`src/rtl/score_watch_pkg.sv`:
```
// Shared game-map constants and types for the RAM score watchers.
package score_watch_pkg;

  localparam logic [15:0] SCORE_P1_ADDR = 16'hBDE4;
  localparam int          SCORE_BYTES   = 4;

  typedef enum logic {
    IDLE     = 1'b0,
    SETTLING = 1'b1
  } settle_state_t;

  typedef struct packed {
    logic [15:0] addr;
    logic [7:0]  data;
    logic        we;
  } cpu_wr_t;

endpackage

```
`src/rtl/settle_timer.sv`:
```
// Restartable quiet-period timer: expire fires once SETTLE_CYCLES clocks pass with no kick.
module settle_timer
  import score_watch_pkg::*;
#(
  parameter int SETTLE_CYCLES = 1000
) (
  input  logic clk,
  input  logic rst,
  input  logic kick,
  output logic active,
  output logic expire
);

  localparam int             CW   = $clog2(SETTLE_CYCLES + 1);
  localparam logic [CW-1:0] LAST = CW'(SETTLE_CYCLES - 1);

  settle_state_t state, state_nx;
  logic [CW-1:0] cnt, cnt_nx;

  always_ff @(posedge clk) begin
    if (rst) begin
      state <= IDLE;
      cnt   <= '0;
    end else begin
      state <= state_nx;
      cnt   <= cnt_nx;
    end
  end

  // A kick in the would-expire cycle wins and restarts the quiet period.
  always_comb begin
    state_nx = state;
    cnt_nx   = cnt;
    expire   = 1'b0;
    case (state)
      IDLE: begin
        if (kick) begin
          state_nx = SETTLING;
          cnt_nx   = '0;
        end
      end
      SETTLING: begin
        if (kick) begin
          cnt_nx = '0;
        end else if (cnt == LAST) begin
          expire   = 1'b1;
          state_nx = IDLE;
          cnt_nx   = '0;
        end else begin
          cnt_nx = cnt + CW'(1);
        end
      end
      default: begin
        state_nx = IDLE;
        cnt_nx   = '0;
      end
    endcase
  end

  assign active = (state == SETTLING);

endmodule

```
`src/rtl/score_watch.sv`:
```
// Snoops CPU writes to the P1 score bytes and publishes a coherent 32-bit score once the burst settles.
module score_watch
  import score_watch_pkg::*;
#(
  parameter logic [15:0] SCORE_ADDR    = SCORE_P1_ADDR,
  parameter int          SETTLE_CYCLES = 1000
) (
  input  logic        clk,
  input  logic        rst,
  input  logic [15:0] cpu_addr,
  input  logic [7:0]  cpu_data,
  input  logic        cpu_we,
  output logic [31:0] score_p1,
  output logic        event_score_change
);

  cpu_wr_t                        wr;
  logic [15:0]                    offset;
  logic                           hit;
  logic [SCORE_BYTES-1:0]         byte_hit;
  logic [SCORE_BYTES-1:0]         byte_diff;
  logic [SCORE_BYTES-1:0][7:0]    shadow;
  logic                           dirty;
  logic                           tmr_active;
  logic                           tmr_expire;

  assign wr     = '{addr: cpu_addr, data: cpu_data, we: cpu_we};
  assign offset = wr.addr - SCORE_ADDR;
  // The >= guard stops addresses below SCORE_ADDR from aliasing in via 16-bit wrap.
  assign hit    = wr.we && (wr.addr >= SCORE_ADDR) && (offset < 16'(SCORE_BYTES));

  // Lowest address is the MSB, so shadow[SCORE_BYTES-1] maps to offset 0.
  for (genvar b = 0; b < SCORE_BYTES; b++) begin : g_byte
    assign byte_hit[b]  = hit && (offset[1:0] == 2'(SCORE_BYTES - 1 - b));
    assign byte_diff[b] = byte_hit[b] && (wr.data != shadow[b]);
  end

  always_ff @(posedge clk) begin
    if (rst) begin
      shadow <= '0;
    end else begin
      for (int b = 0; b < SCORE_BYTES; b++)
        if (byte_hit[b]) shadow[b] <= wr.data;
    end
  end

  always_ff @(posedge clk) begin
    if (rst) begin
      dirty              <= 1'b0;
      score_p1           <= '0;
      event_score_change <= 1'b0;
    end else begin
      event_score_change <= 1'b0;
      if (|byte_diff) begin
        dirty <= 1'b1;
      end else if (tmr_expire && tmr_active) begin
        dirty <= 1'b0;
        if (dirty) begin
          score_p1           <= shadow;
          event_score_change <= 1'b1;
        end
      end
    end
  end

  settle_timer #(.SETTLE_CYCLES(SETTLE_CYCLES)) u_timer (
    .clk    (clk),
    .rst    (rst),
    .kick   (hit),
    .active (tmr_active),
    .expire (tmr_expire)
  );

endmodule

```
`config.mk`:
```
export PLATFORM = asap7
export DESIGN_NAME = score_watch
export DESIGN_NICKNAME = d
export VERILOG_FILES = /design/src/rtl/score_watch_pkg.sv /design/src/rtl/settle_timer.sv /design/src/rtl/score_watch.sv
export SDC_FILE = /design/constraint.sdc
export NUM_CORES = 1
export LEC_CHECK = 0
export BUFFER_PORTS_ARGS = -buffer_cell BUFx2_ASAP7_75t_R
export CAP_MARGIN = 0
export CORE_ASPECT_RATIO = 1.2
export CORE_MARGIN = 1
export CORE_UTILIZATION = 60
export CORNER = BC
export CTS_BUF_LIST = BUFx4_ASAP7_75t_R
export DETAILED_ROUTE_END_ITERATION = 10
export PLACE_DENSITY_LB_ADDON = 0.08
export SYNTH_ARGS = -nofsm -noshare
export SYNTH_HDL_FRONTEND = slang
export SYNTH_SLANG_ARGS = --single-unit
```
`constraint.sdc`:
```
# times in ps, capacitances in fF
create_clock -name clk -period 370 [get_ports clk]
set_clock_uncertainty 10 [all_clocks]
set_input_delay 37 -clock clk [delete_from_list [all_inputs] [get_ports clk]]
set_output_delay 37 -clock clk [all_outputs]
set_load 0.5 [all_outputs]
```
Yosys cells after proc, flatten, opt, wreduce, memory -nomap -nowiden
Cells that the tools add are included.

Bits of input ports: 27. RAM bits: 0. Flip-flop bits (word level): 77. Memories kept: 0. ROM bits: 0. Bits in latches: 0.

Add/sub/neg operators: 2. Reductions and logical operators: 16. Bitwise operators: 3. Multipliers: 0. Magnitude comparators: 2. Equality and inequality tests: 9. Shift-type cells: 0. Div/mod/pow operators: 0. Muxes and demuxes: 14.

Operator list (number): $ne 8x8->1 (4); $mux 10 (3); $pmux 10 s2 (1); $ge 16x16->1 const B (1); $lt 16x3->1 const B (1); $sub 16x16->16 const B (1); $logic_and 1x1->1 (11); $add 10x1->10 const B (1); $eq 10x10->1 const B (1); $mux 1 (9); $reduce_or 6->1 (1); $eq 2x2->1 const B (2); $reduce_or 4->1 (1); $not 1->1 (3); $reduce_and 3->1 (1); $eq 2x1->1 const B (1); $logic_not 2->1 (1); $ne 2x2->1 const B (1); $pmux 1 s2 (1); $reduce_bool 2->1 (1).

Depth between registers and ports, before layout
Gate-level depths: netlist of run 1.

Depth in word-level cells: 8. Mapped depth: 7.

Hierarchy
From an unflattened synthesis of run 1, not the netlist that was laid out.

Cells, all modules: 427. Area total of the unflattened synthesis: 59.793 um2.

By module, submodules not included: score_watch (cells each 334, seq. area each 19.246 um2, area each 49.178 um2, times used 1); settle_timer (cells each 93, seq. area each 3.208 um2, area each 10.614 um2, times used 1).

Worst setup path after synthesis of run 1
OpenSTA, ideal clock, no wires.

Path kind: register to register. Start point: register u_timer.cnt[0]. End point: register score_p1[10]. Stages on the path, launching flop included: 7. Buffers on the path: 1. Data arrival time: 211.1 ps. Library setup time: 15.2 ps. Required time: 344.8 ps. Path slack: 133.7 ps. Path through: DFFHQNx1 > OR3x1 > OR5x1 > NOR2x1 > AND4x1 > BUFx3 > OA211x2.

Longest elaborated chain between the ends: 6.

RTL lines: from (decl) (RTL line settle_timer.sv:18) `logic [CW-1:0] cnt, cnt_nx;`; from (signal assigned) (RTL line settle_timer.sv:26) `cnt <= cnt_nx;`; $eq 10x10->1 (RTL line settle_timer.sv:45) `end else if (cnt == LAST) begin`; $mux 1 (RTL line settle_timer.sv:45); $mux 1 (RTL line settle_timer.sv:43) `if (kick) begin`; $mux 1 (RTL line settle_timer.sv:35) `case (state)`; $logic_and 1x1->1 (RTL line score_watch.sv:56) `end else if (tmr_expire && tmr_active) begin`; $reduce_and 3->1 (no source line); to (signal assigned) (RTL line score_watch.sv:59) `score_p1 <= shadow;`; to (decl) (RTL line score_watch.sv:13) `output logic [31:0] score_p1,`.

No other way between the ends. A chain may end at the register's enable or synchronous reset.

Final worst setup path of run 1
Start point: register u_timer.cnt[0]. End point: register score_p1[29].

Same word-level chain as after synthesis.

==> reports/metrics.cfg, run 1 <==
[placed_design]
port-buffer-count=59
dpl.hpwl_um=759
placed_cells=563
gp_congestion=0.546

[setup_path]
setup.worst_path.end_class=flop
slowest_stage=DFFHQNx1
path_cells=OR3x1 > OR5x1 > NOR2x1 > AND4x1 > BUFx3 > OA211x2
crit_arrival_ps=288
cp.required_ps=399
path_max_fanout=32
timing.setup.critical_path_class=flop to flop
cp-start-kind=flop
critPathMaxStageDelay_ps=50

[final_layout]
register_cell_area_after_layout_um2=22.5
layoutNonFillerInstCount=580
multi_input_area_um2=29.4
num-nets-final=524
post_route_cells_drive_above_1_share_pct=38.6
diodes=0
fillers=521
area_growth_pct=8.73

[synthesis]
yosys-top-cells-area=DFFHQNx1 (38%), OA211x2 (13%), XOR2x2 (8.7%), OR5x1 (7.5%), INVx1 (6.8%)
yosysUniqueCellTypes=25
synth-seq-cells=77
post_synth_inst_count=462
sequential_element_share_of_the_synthesized_area_pct=38.1
yosys_warnings=1
synth_area_per_cell_um2=0.128
synth_largest_type_area_fraction_pct=38.1
top_flip_flop_cell_by_instance_count_after_synthesis=DFFHQNx1
syn_area_um2=59.0
synthArstFlopShare_pct=0
synth_nets=489
synth_area_leader_cell=DFFHQNx1
synth_common_cells=INVx1 (91), DFFHQNx1 (77), OA211x2 (67)
post-synth-top-count-cell=INVx1

[sta]
final_min_period_over_clock_period_pct=70.1
max_freq_mhz=3860
worst_slew_pin_slew_ps=148
final.min_clock_period_ps=259
rsz0062_at_grt=no
hold_viol_final=0
worst_slew_margin_rel_pct=53.7
final.setup.tns_ps=0
setup_violations=0
finalMaxSlewViolations=0

[clocking]
clk_transition_reported_paths_ps=18
cts.root.buffer_cell=BUFx4
tritoncts_num_sinks=77
cts_buffers=9
number_of_h_tree_levels=3
cts_tree=done
clock_path_buffers=2
clkLatencyLatePin_ps=47

[floorplan]
ioPinCount=60
placementRows=39
design.die.area_um2=142
floorplan.initialDensity_pct=62.1
die_y_extent_um=12.9
floorplan.core_area_um2=95.0
dieWidth_um=11.0

[hold_path]
class_of_the_tightest_hold_or_removal_check=input port to flop

[global_route]
first_pass_grt_wire_length_um=1740
overall_routing_resource_usage_pct=9.42
first_global_vias=3745
gr-total-overflow=0
grt_start_max_net_pins=73

[power_and_ir_drop]
irDropWorstVdd_mv=2.71
cellPowerDensity_nw_per_um2=8140
total_leakage_power_nw=40.4

[route]
first_pass_iters=4
route.vias.total=4165
post-route-drc-count=0
antenna_violating_nets_post_route=0
dr.first_iter.drc_count=122
postRouteWirelength_um=1080
route.detailed.vias_per_inst=7.18
wl_per_cell_um=1.87

[run]
maxCapViolations=0

[outcome]
status=complete, no violations

==> metrics by stage <==
step | instance area [um^2] | hold slack [ps] | util, % | worst slack, ps | total power [mW]
after floorplan | 59.0 | 23.7 | - | 134 | 0.350
after global routing | 64.1 | 0.535 | 67.5 | 104 | 0.535
after detailed placement | 62.7 | 38.5 | 66.0 | 110 | 0.358
after CTS | 64.1 | 1.45 | 67.5 | 114 | 0.524
after global placement | 62.7 | 38.8 | 66.0 | 111 | 0.358
final | 64.1 | 1.99 | 67.5 | 111 | 0.522
==> registers in the layout, indices dropped and copies added, names as in the netlist <==
register,cells
score_p1,32
shadow,32
u_timer.active,1
dirty,1
event_score_change,1
u_timer.cnt,10
==> final timing paths <==
kind | from | to | slack, ps | cells after the start
worst max-delay path | u_timer.cnt[0] | score_p1[29] | 111 | 6
worst min-delay path | rst | u_timer.cnt[7] | 2 | 3
worst max register to register | u_timer.cnt[0] | score_p1[29] | 111 | 6
worst min register to register | u_timer.cnt[7] | u_timer.cnt[7] | 40 | 1
==> layout make-up <==
| type | instances | area share, % |
|---|---|---|
| timing repair buffer | 63 | 7.23 |
| inverter | 91 | 6.21 |
| multi-input combinational | 255 | 45.9 |
| clock buffer | 9 | 1.43 |
| tap | 78 | 3.55 |
| sequential | 77 | 35.0 |
| clock inverter | 7 | 0.660 |
==> layer usage <==
layer  GRT usage [%]  routed length, um  up-vias
M5              3.39                 32        0
M3              18.2                514      216
M2              21.8                441     2231
M6                 0                  0        0
M4              2.74                 96       34
M1                 -                  -     1684
M7                 0                  0        -
==> worst max-delay path: cells and delay by family, from the launching register on <==
kind                   cells  cell delay [ps]
AO/OA/AOI/OAI              1               28
AND/OR/NAND/NOR            4              126
flip-flops                 1               50
buffers and inverters      1               31
==> cells by family (layout without fill, tap and decap cells) <==
kind of cell | Yosys count | in the layout | synth area share [%]
AND/OR/NAND/NOR | 132 | 132 | 22.7
buffers and inverters | 130 | 170 | 12.0
AO/OA/AOI/OAI | 91 | 91 | 18.5
flip-flops | 77 | 77 | 38.1
XOR/XNOR | 32 | 32 | 8.70
==> power by group <==
part           switching [mW]  internal, mW  total (mW)
clock network           0.111        0.0647       0.175
logic                  0.0176        0.0169      0.0345
registers          0.00000485         0.312       0.312
==> timing repair <==
| action | CTS | global route |
|---|---|---|
| setup buffers | 0 | 0 |
| hold buffers | 1 | 0 |
| resized for setup | 0 | 0 |
| hold endpoints to repair | 3 | 0 |
==> placed cells by master (no fill, tap or decap) <==
cell / n
AND2x2: 4
OA31x2: 3
OR5x1: 38
AND3x1: 9
INVx1: 91
OR4x1: 11
AOI221x1: 3
INVx2: 6
DFFHQNx1: 77
INVx3: 1
AND4x1: 14
OR3x1: 6
NOR2x1: 7
AOI21x1: 5
AO21x1: 6
OA211x2: 67
BUFx2: 60
OA21x2: 7
NOR3x1: 1
AND5x1: 2
BUFx3: 3
NAND2x1: 36
BUFx4: 9
XOR2x2: 32
OR2x6: 1
NAND3x1: 2
OR2x2: 1
(Power assumes the default switching activity.)
==> run 2: changes to the inputs <==
- CORE_UTILIZATION: 60 -> 54
- clock period: 370 -> 230 ps (I/O delays scaled with it)
==> run 2 against run 1 <==
Critical path depth unchanged. Die area grew 9.2%. Total power up 67%. Hold slack gained 5.7 ps. Global-route usage decreased by 0.59 points. Non-clock buffer count grew 25. Sequential power grew 61%. Wire length is 1.0% higher. Largest cell class unchanged.
==> reports/metrics.cfg, run 2 (synthesis gave the netlist of run 1 again) <==
[placed_design]
dpl.hpwl_um=794  ; was 759 um
port-buffer-count=59  ; unchanged
gp_congestion=0.563  ; was 0.546
placement_stage_worst_setup_slack_ps=10.2  ; was 110 ps

[setup_path]
setup.worst_path.end_class=flop  ; unchanged
path_max_fanout=32  ; unchanged
slowest_stage=DFFHQNx1  ; unchanged
cp.required_ps=259  ; was 399 ps
path_cells=OR3x1 > OR5x1 > NOR2x1 > AND4x2 > BUFx6f > OA211x2  ; was OR3x1 > OR5x1 > NOR2x1 > AND4x1 > BUFx3 > OA211x2
timing.setup.critical_path_class=flop to flop  ; unchanged
crit_arrival_ps=250  ; was 288 ps
critPathMaxStageDelay_ps=44  ; was 50 ps
cp-start-kind=flop  ; unchanged

[global_route]
first_pass_grt_wire_length_um=1790  ; was 1740 um
first_global_vias=3938  ; was 3745
gr-total-overflow=0  ; unchanged
overall_routing_resource_usage_pct=8.83  ; was 9.42%
grt_start_max_net_pins=57  ; was 73

[clocking]
cts_tree=done  ; unchanged
clock_path_buffers=2  ; unchanged
number_of_h_tree_levels=3  ; unchanged
tritoncts_num_sinks=77  ; unchanged
cts_setup_buffers=0  ; unchanged
clkLatencyLatePin_ps=47  ; about the same
cts.root.buffer_cell=BUFx4  ; unchanged
clk_transition_reported_paths_ps=19  ; was 18 ps
cts_buffers=9  ; unchanged

[route]
dr.first_iter.drc_count=119  ; was 122
postRouteWirelength_um=1100  ; was 1080 um
route.vias.total=4206  ; was 4165
first_pass_iters=3  ; was 4
wl_per_cell_um=1.79  ; was 1.87 um
post-route-drc-count=0  ; unchanged
antenna_violating_nets_post_route=0  ; unchanged
route.detailed.vias_per_inst=6.88  ; was 7.18

[power_and_ir_drop]
cellPowerDensity_nw_per_um2=13100  ; was 8140 nW/um^2
irDropWorstVdd_mv=5.28  ; was 2.71 mV
fin_total_pwr_uw=874  ; was 522 uW
total_leakage_power_nw=43.5  ; was 40.4 nW

[floorplan]
die_y_extent_um=13.4  ; was 12.9 um
design.die.area_um2=155  ; was 142 um^2
floorplan.core_area_um2=108  ; was 95.0 um^2
placementRows=42  ; was 39
floorplan.initialDensity_pct=54.7  ; was 62.1%
dieWidth_um=11.5  ; was 11.0 um
ioPinCount=60  ; unchanged

[final_layout]
diodes=0  ; unchanged
layout.core_utilization_pct=61.9  ; was 67.5%
commonest_non_fill_non_tap_cells_in_the_layout=INVx1 (91), DFFHQNx1 (77), BUFx2 (70)  ; was INVx1 (91), DFFHQNx1 (77), OA211x2 (67)
multi_input_area_um2=29.4  ; about the same
largestRegisters=score_p1 x32, shadow x32, u_timer.cnt x10  ; unchanged
fillers=597  ; was 521
num-nets-final=549  ; was 524
area_growth_pct=13.1  ; was 8.73%
register_cell_area_after_layout_um2=22.5  ; unchanged
most_common_cell_after_layout_fill_and_taps_aside=INVx1  ; unchanged
post_route_cells_drive_above_1_share_pct=41.7  ; was 38.6%

[sta]
final.setup.tns_ps=0  ; unchanged
final_min_period_over_clock_period_pct=96.1  ; was 70.1%
hold_viol_final=0  ; unchanged
worst_slew_pin_slew_ps=103  ; was 148 ps
rsz0062_at_grt=no  ; unchanged
finalMaxSlewViolations=0  ; unchanged
layout_setup_ws_ps=8.86  ; was 111 ps
worst_slew_margin_rel_pct=67.8  ; was 53.7%
max_freq_mhz=4520  ; was 3860 MHz
setup_violations=0  ; unchanged
final.min_clock_period_ps=221  ; was 259 ps

[run]
maxCapViolations=0  ; unchanged

[outcome]
status=complete, no violations  ; unchanged

[hold_path]
class_of_the_tightest_hold_or_removal_check=input port to flop  ; unchanged

-- run 2: area by class of cell --
class	instances	area share (%)
inverters	91	5.97
well taps	84	3.67
flip-flops and latches	77	33.7
clock inverters	4	0.459
repair buffers	88	10.3
multi-input cells	255	44.1
clock buffers	12	1.84
-- run 2: critical path: cells and delay by family (launching register included) --
| family | cells | cell delay, ps |
|---|---|---|
| AND/OR/NAND/NOR | 4 | 101 |
| flip-flops | 1 | 44 |
| AO/OA/AOI/OAI | 1 | 27 |
| buffers and inverters | 1 | 16 |
-- run 2: what timing repair did --
item	4_1_cts	5_1_grt
resized for setup	0	0
endpoints found under the hold margin	35	3
hold buffers	10	1
-- run 2: power breakdown --
part / internal (mW) / switching [mW]
Combinational: 0.0314 / 0.0295
Sequential: 0.502 / 0.00000466
Clock: 0.133 / 0.177
-- run 2: path summary, 6_finish.rpt --
path	from	endpoint	slack (ps)	depth (start not counted)
worst max-delay path	u_timer.cnt[2]	score_p1[3]	9	6
worst min-delay path	cpu_data[3]	shadow[3]	8	3
worst max register to register	u_timer.cnt[2]	score_p1[3]	9	6
worst min register to register	score_p1[23]	score_p1[23]	41	2
-- run 2: stage by stage --
stage	instance area, um^2	hold slack, ps	instances
after floorplan	59.0	9.68	462
after global placement	64.4	26.7	584
after detailed placement	64.4	27.4	584
after CTS	66.6	0.110	610
after global routing	66.7	5.23	611
final	66.7	7.71	611
-- run 2: metal layers --
layer	vias to the layer above	track usage [%]	wire [um]
M1	1734	-	-
M2	2247	19.0	439
M3	192	18.3	544
M4	33	2.82	82
M5	0	2.76	29
M6	0	0	0
M7	-	0	0
==> run 3: changes to the inputs <==
- CORE_UTILIZATION: 54 -> 50
==> run 3 against run 2 <==
Maximum frequency is 2.4% higher. Via count about the same. Sequential cell count unchanged. Setup slack better by 5.2 ps. Non-clock buffer count is the same. Critical endpoint is now score_p1[11]. Highest routed layer unchanged.
==> reports/metrics.cfg, run 3 (synthesis gave the netlist of run 1 again) <==
[outcome]
status=complete, no violations  ; unchanged

[route]
wl_per_cell_um=1.86  ; was 1.79 um
dr.first_iter.drc_count=111  ; was 119
route.vias.total=4209  ; was 4206
antenna_violating_nets_post_route=0  ; unchanged
route.detailed.vias_per_inst=6.88  ; about the same
postRouteWirelength_um=1140  ; was 1100 um
first_pass_iters=3  ; unchanged
post-route-drc-count=0  ; unchanged

[final_layout]
layoutNonFillerInstCount=612  ; was 611
post_route_cells_drive_above_1_share_pct=41.6  ; was 41.7%
fillers=648  ; was 597
commonest_non_fill_non_tap_cells_in_the_layout=INVx1 (91), DFFHQNx1 (77), BUFx2 (71)  ; was INVx1 (91), DFFHQNx1 (77), BUFx2 (70)
most_common_cell_after_layout_fill_and_taps_aside=INVx1  ; unchanged
area_growth_pct=12.7  ; was 13.1%
num-nets-final=549  ; unchanged
diodes=0  ; unchanged
register_cell_area_after_layout_um2=22.5  ; unchanged
largestRegisters=score_p1 x32, shadow x32, u_timer.cnt x10  ; unchanged
multi_input_area_um2=29.4  ; unchanged

[power_and_ir_drop]
total_leakage_power_nw=43.1  ; was 43.5 nW
share_comb_of_total_power_pct=7.1  ; was 7.0%
share_clk_of_total_power_pct=33.4  ; was 35.6%
switching_power_uw=208  ; was 207 uW
p_int_uw=637  ; was 667 uW
switching_share_pct=24.6  ; was 23.7%
power_frac_seq_pct=59.4  ; was 57.5%
fin_total_pwr_uw=845  ; was 874 uW
cellPowerDensity_nw_per_um2=12700  ; was 13100 nW/um^2
irDropWorstVdd_mv=5.19  ; was 5.28 mV

[sta]
max_freq_mhz=4630  ; was 4520 MHz
whs_ps=8.46  ; was 7.71 ps
final_min_period_over_clock_period_pct=93.9  ; was 96.1%
worst_slew_pin_slew_ps=92.2  ; was 103 ps
hold_viol_final=0  ; unchanged
setup_violations=0  ; unchanged
layout_setup_ws_ps=14.1  ; was 8.86 ps
rsz0062_at_grt=no  ; unchanged
final.min_clock_period_ps=216  ; was 221 ps
finalMaxSlewViolations=0  ; unchanged
worst_slew_margin_rel_pct=71.2  ; was 67.8%
final.setup.tns_ps=0  ; unchanged

[setup_path]
cp.required_ps=259  ; about the same
crit_arrival_ps=245  ; was 250 ps
setup.worst_path.end_class=flop  ; unchanged
path_max_fanout=16  ; was 32
worst-r2r-setup-slack_ps=14  ; was 9 ps
timing.setup.critical_path_class=flop to flop  ; unchanged
cp-start-kind=flop  ; unchanged
worst_r2r_path_depth=6  ; unchanged

[global_route]
grt.m4_usage_pct=3.12  ; was 2.82%
grt.busiest_layer=M2  ; unchanged
use_m3_pct=17.0  ; was 18.3%
grt_start_max_net_pins=61  ; was 57
first_global_vias=3945  ; was 3938
global_route.usage.m2_pct=19.7  ; was 19.0%
overall_routing_resource_usage_pct=8.66  ; was 8.83%
gr-total-overflow=0  ; unchanged
first_pass_grt_wire_length_um=1840  ; was 1790 um

[floorplan]
design.die.area_um2=166  ; was 155 um^2
ioPinCount=60  ; unchanged
placementRows=43  ; was 42
floorplan.initialDensity_pct=51.4  ; was 54.7%
dieWidth_um=11.9  ; was 11.5 um
die_y_extent_um=13.9  ; was 13.4 um
floorplan.core_area_um2=115  ; was 108 um^2

[placed_design]
dpl.hpwl_um=796  ; was 794 um
gp_congestion=0.553  ; was 0.563
port-buffer-count=59  ; unchanged
placement_stage_worst_setup_slack_ps=12.0  ; was 10.2 ps
placed_cells=585  ; was 584

[clocking]
cts_tree=done  ; unchanged
number_of_h_tree_levels=3  ; unchanged
clk_transition_reported_paths_ps=18  ; was 19 ps
tritoncts_num_sinks=77  ; unchanged
cts_buffers=9  ; unchanged
clock_path_buffers=2  ; unchanged
cts.repair.resized=0  ; unchanged
clkLatencyLatePin_ps=47  ; about the same
cts.root.buffer_cell=BUFx4  ; unchanged

[run]
maxCapViolations=0  ; unchanged

[hold_path]
class_of_the_tightest_hold_or_removal_check=input port to flop  ; unchanged
timing.hold.worst_path_depth=3  ; unchanged

-- run 3: repair_timing --
item,4_1_cts,5_1_grt
hold endpoints to repair,35,0
setup buffers,0,0
hold buffers,12,0
-- run 3: layout make-up --
type / instances / share of cell area, %
clock buffers: 9 / 1.38
clock inverters: 6 / 0.592
inverters: 91 / 5.99
multi-input cells: 255 / 44.3
flip-flops and latches: 77 / 33.8
well taps: 86 / 3.77
repair buffers: 88 / 10.2
-- run 3: power by group through the flow --
stage | Clock, mW | Sequential [mW] | Combinational [mW]
3_5_place_dp | 0 | 0.521 | 0.0563
2_1_floorplan | 0 | 0.521 | 0.0418
5_1_grt | 0.300 | 0.501 | 0.0627
6_report | 0.283 | 0.502 | 0.0602
4_1_cts | 0.286 | 0.502 | 0.0604
3_3_place_gp | 0 | 0.521 | 0.0559
-- run 3: path summary, 6_finish.rpt --
| check | to | from |
|---|---|---|
| worst max-delay path | score_p1[11] | u_timer.cnt[2] |
| worst max register to register | score_p1[11] | u_timer.cnt[2] |
| worst min register to register | score_p1[23] | score_p1[23] |
| worst min-delay path | shadow[3] | cpu_data[3] |
-- run 3: critical path: stages (launching register included) --
cell and delay, ps:
DFFHQNx1 43, OR3x1 25, OR5x1 35, NOR2x1 13
AND4x2 28, BUFx3 23, OA211x2 25
-- run 3: metrics by stage --
| step | area [um^2] | utilization [%] |
|---|---|---|
| global placement | 64.3 | 56.0 |
| CTS | 66.5 | 57.9 |
| floorplan | 59.0 | - |
| detailed placement | 64.3 | 56.0 |
| finish | 66.5 | 57.9 |
| global route | 66.5 | 57.9 |
-- run 3: per-layer routing --
metal / vias to the layer above / part of all wire (%) / wire (um)
M1: 1733 / - / -
M2: 2253 / 40 / 460
M4: 31 / 9.0 / 103
M7: - / 0 / 0
M6: 0 / 0 / 0
M3: 192 / 48 / 547
M5: 0 / 2.5 / 29
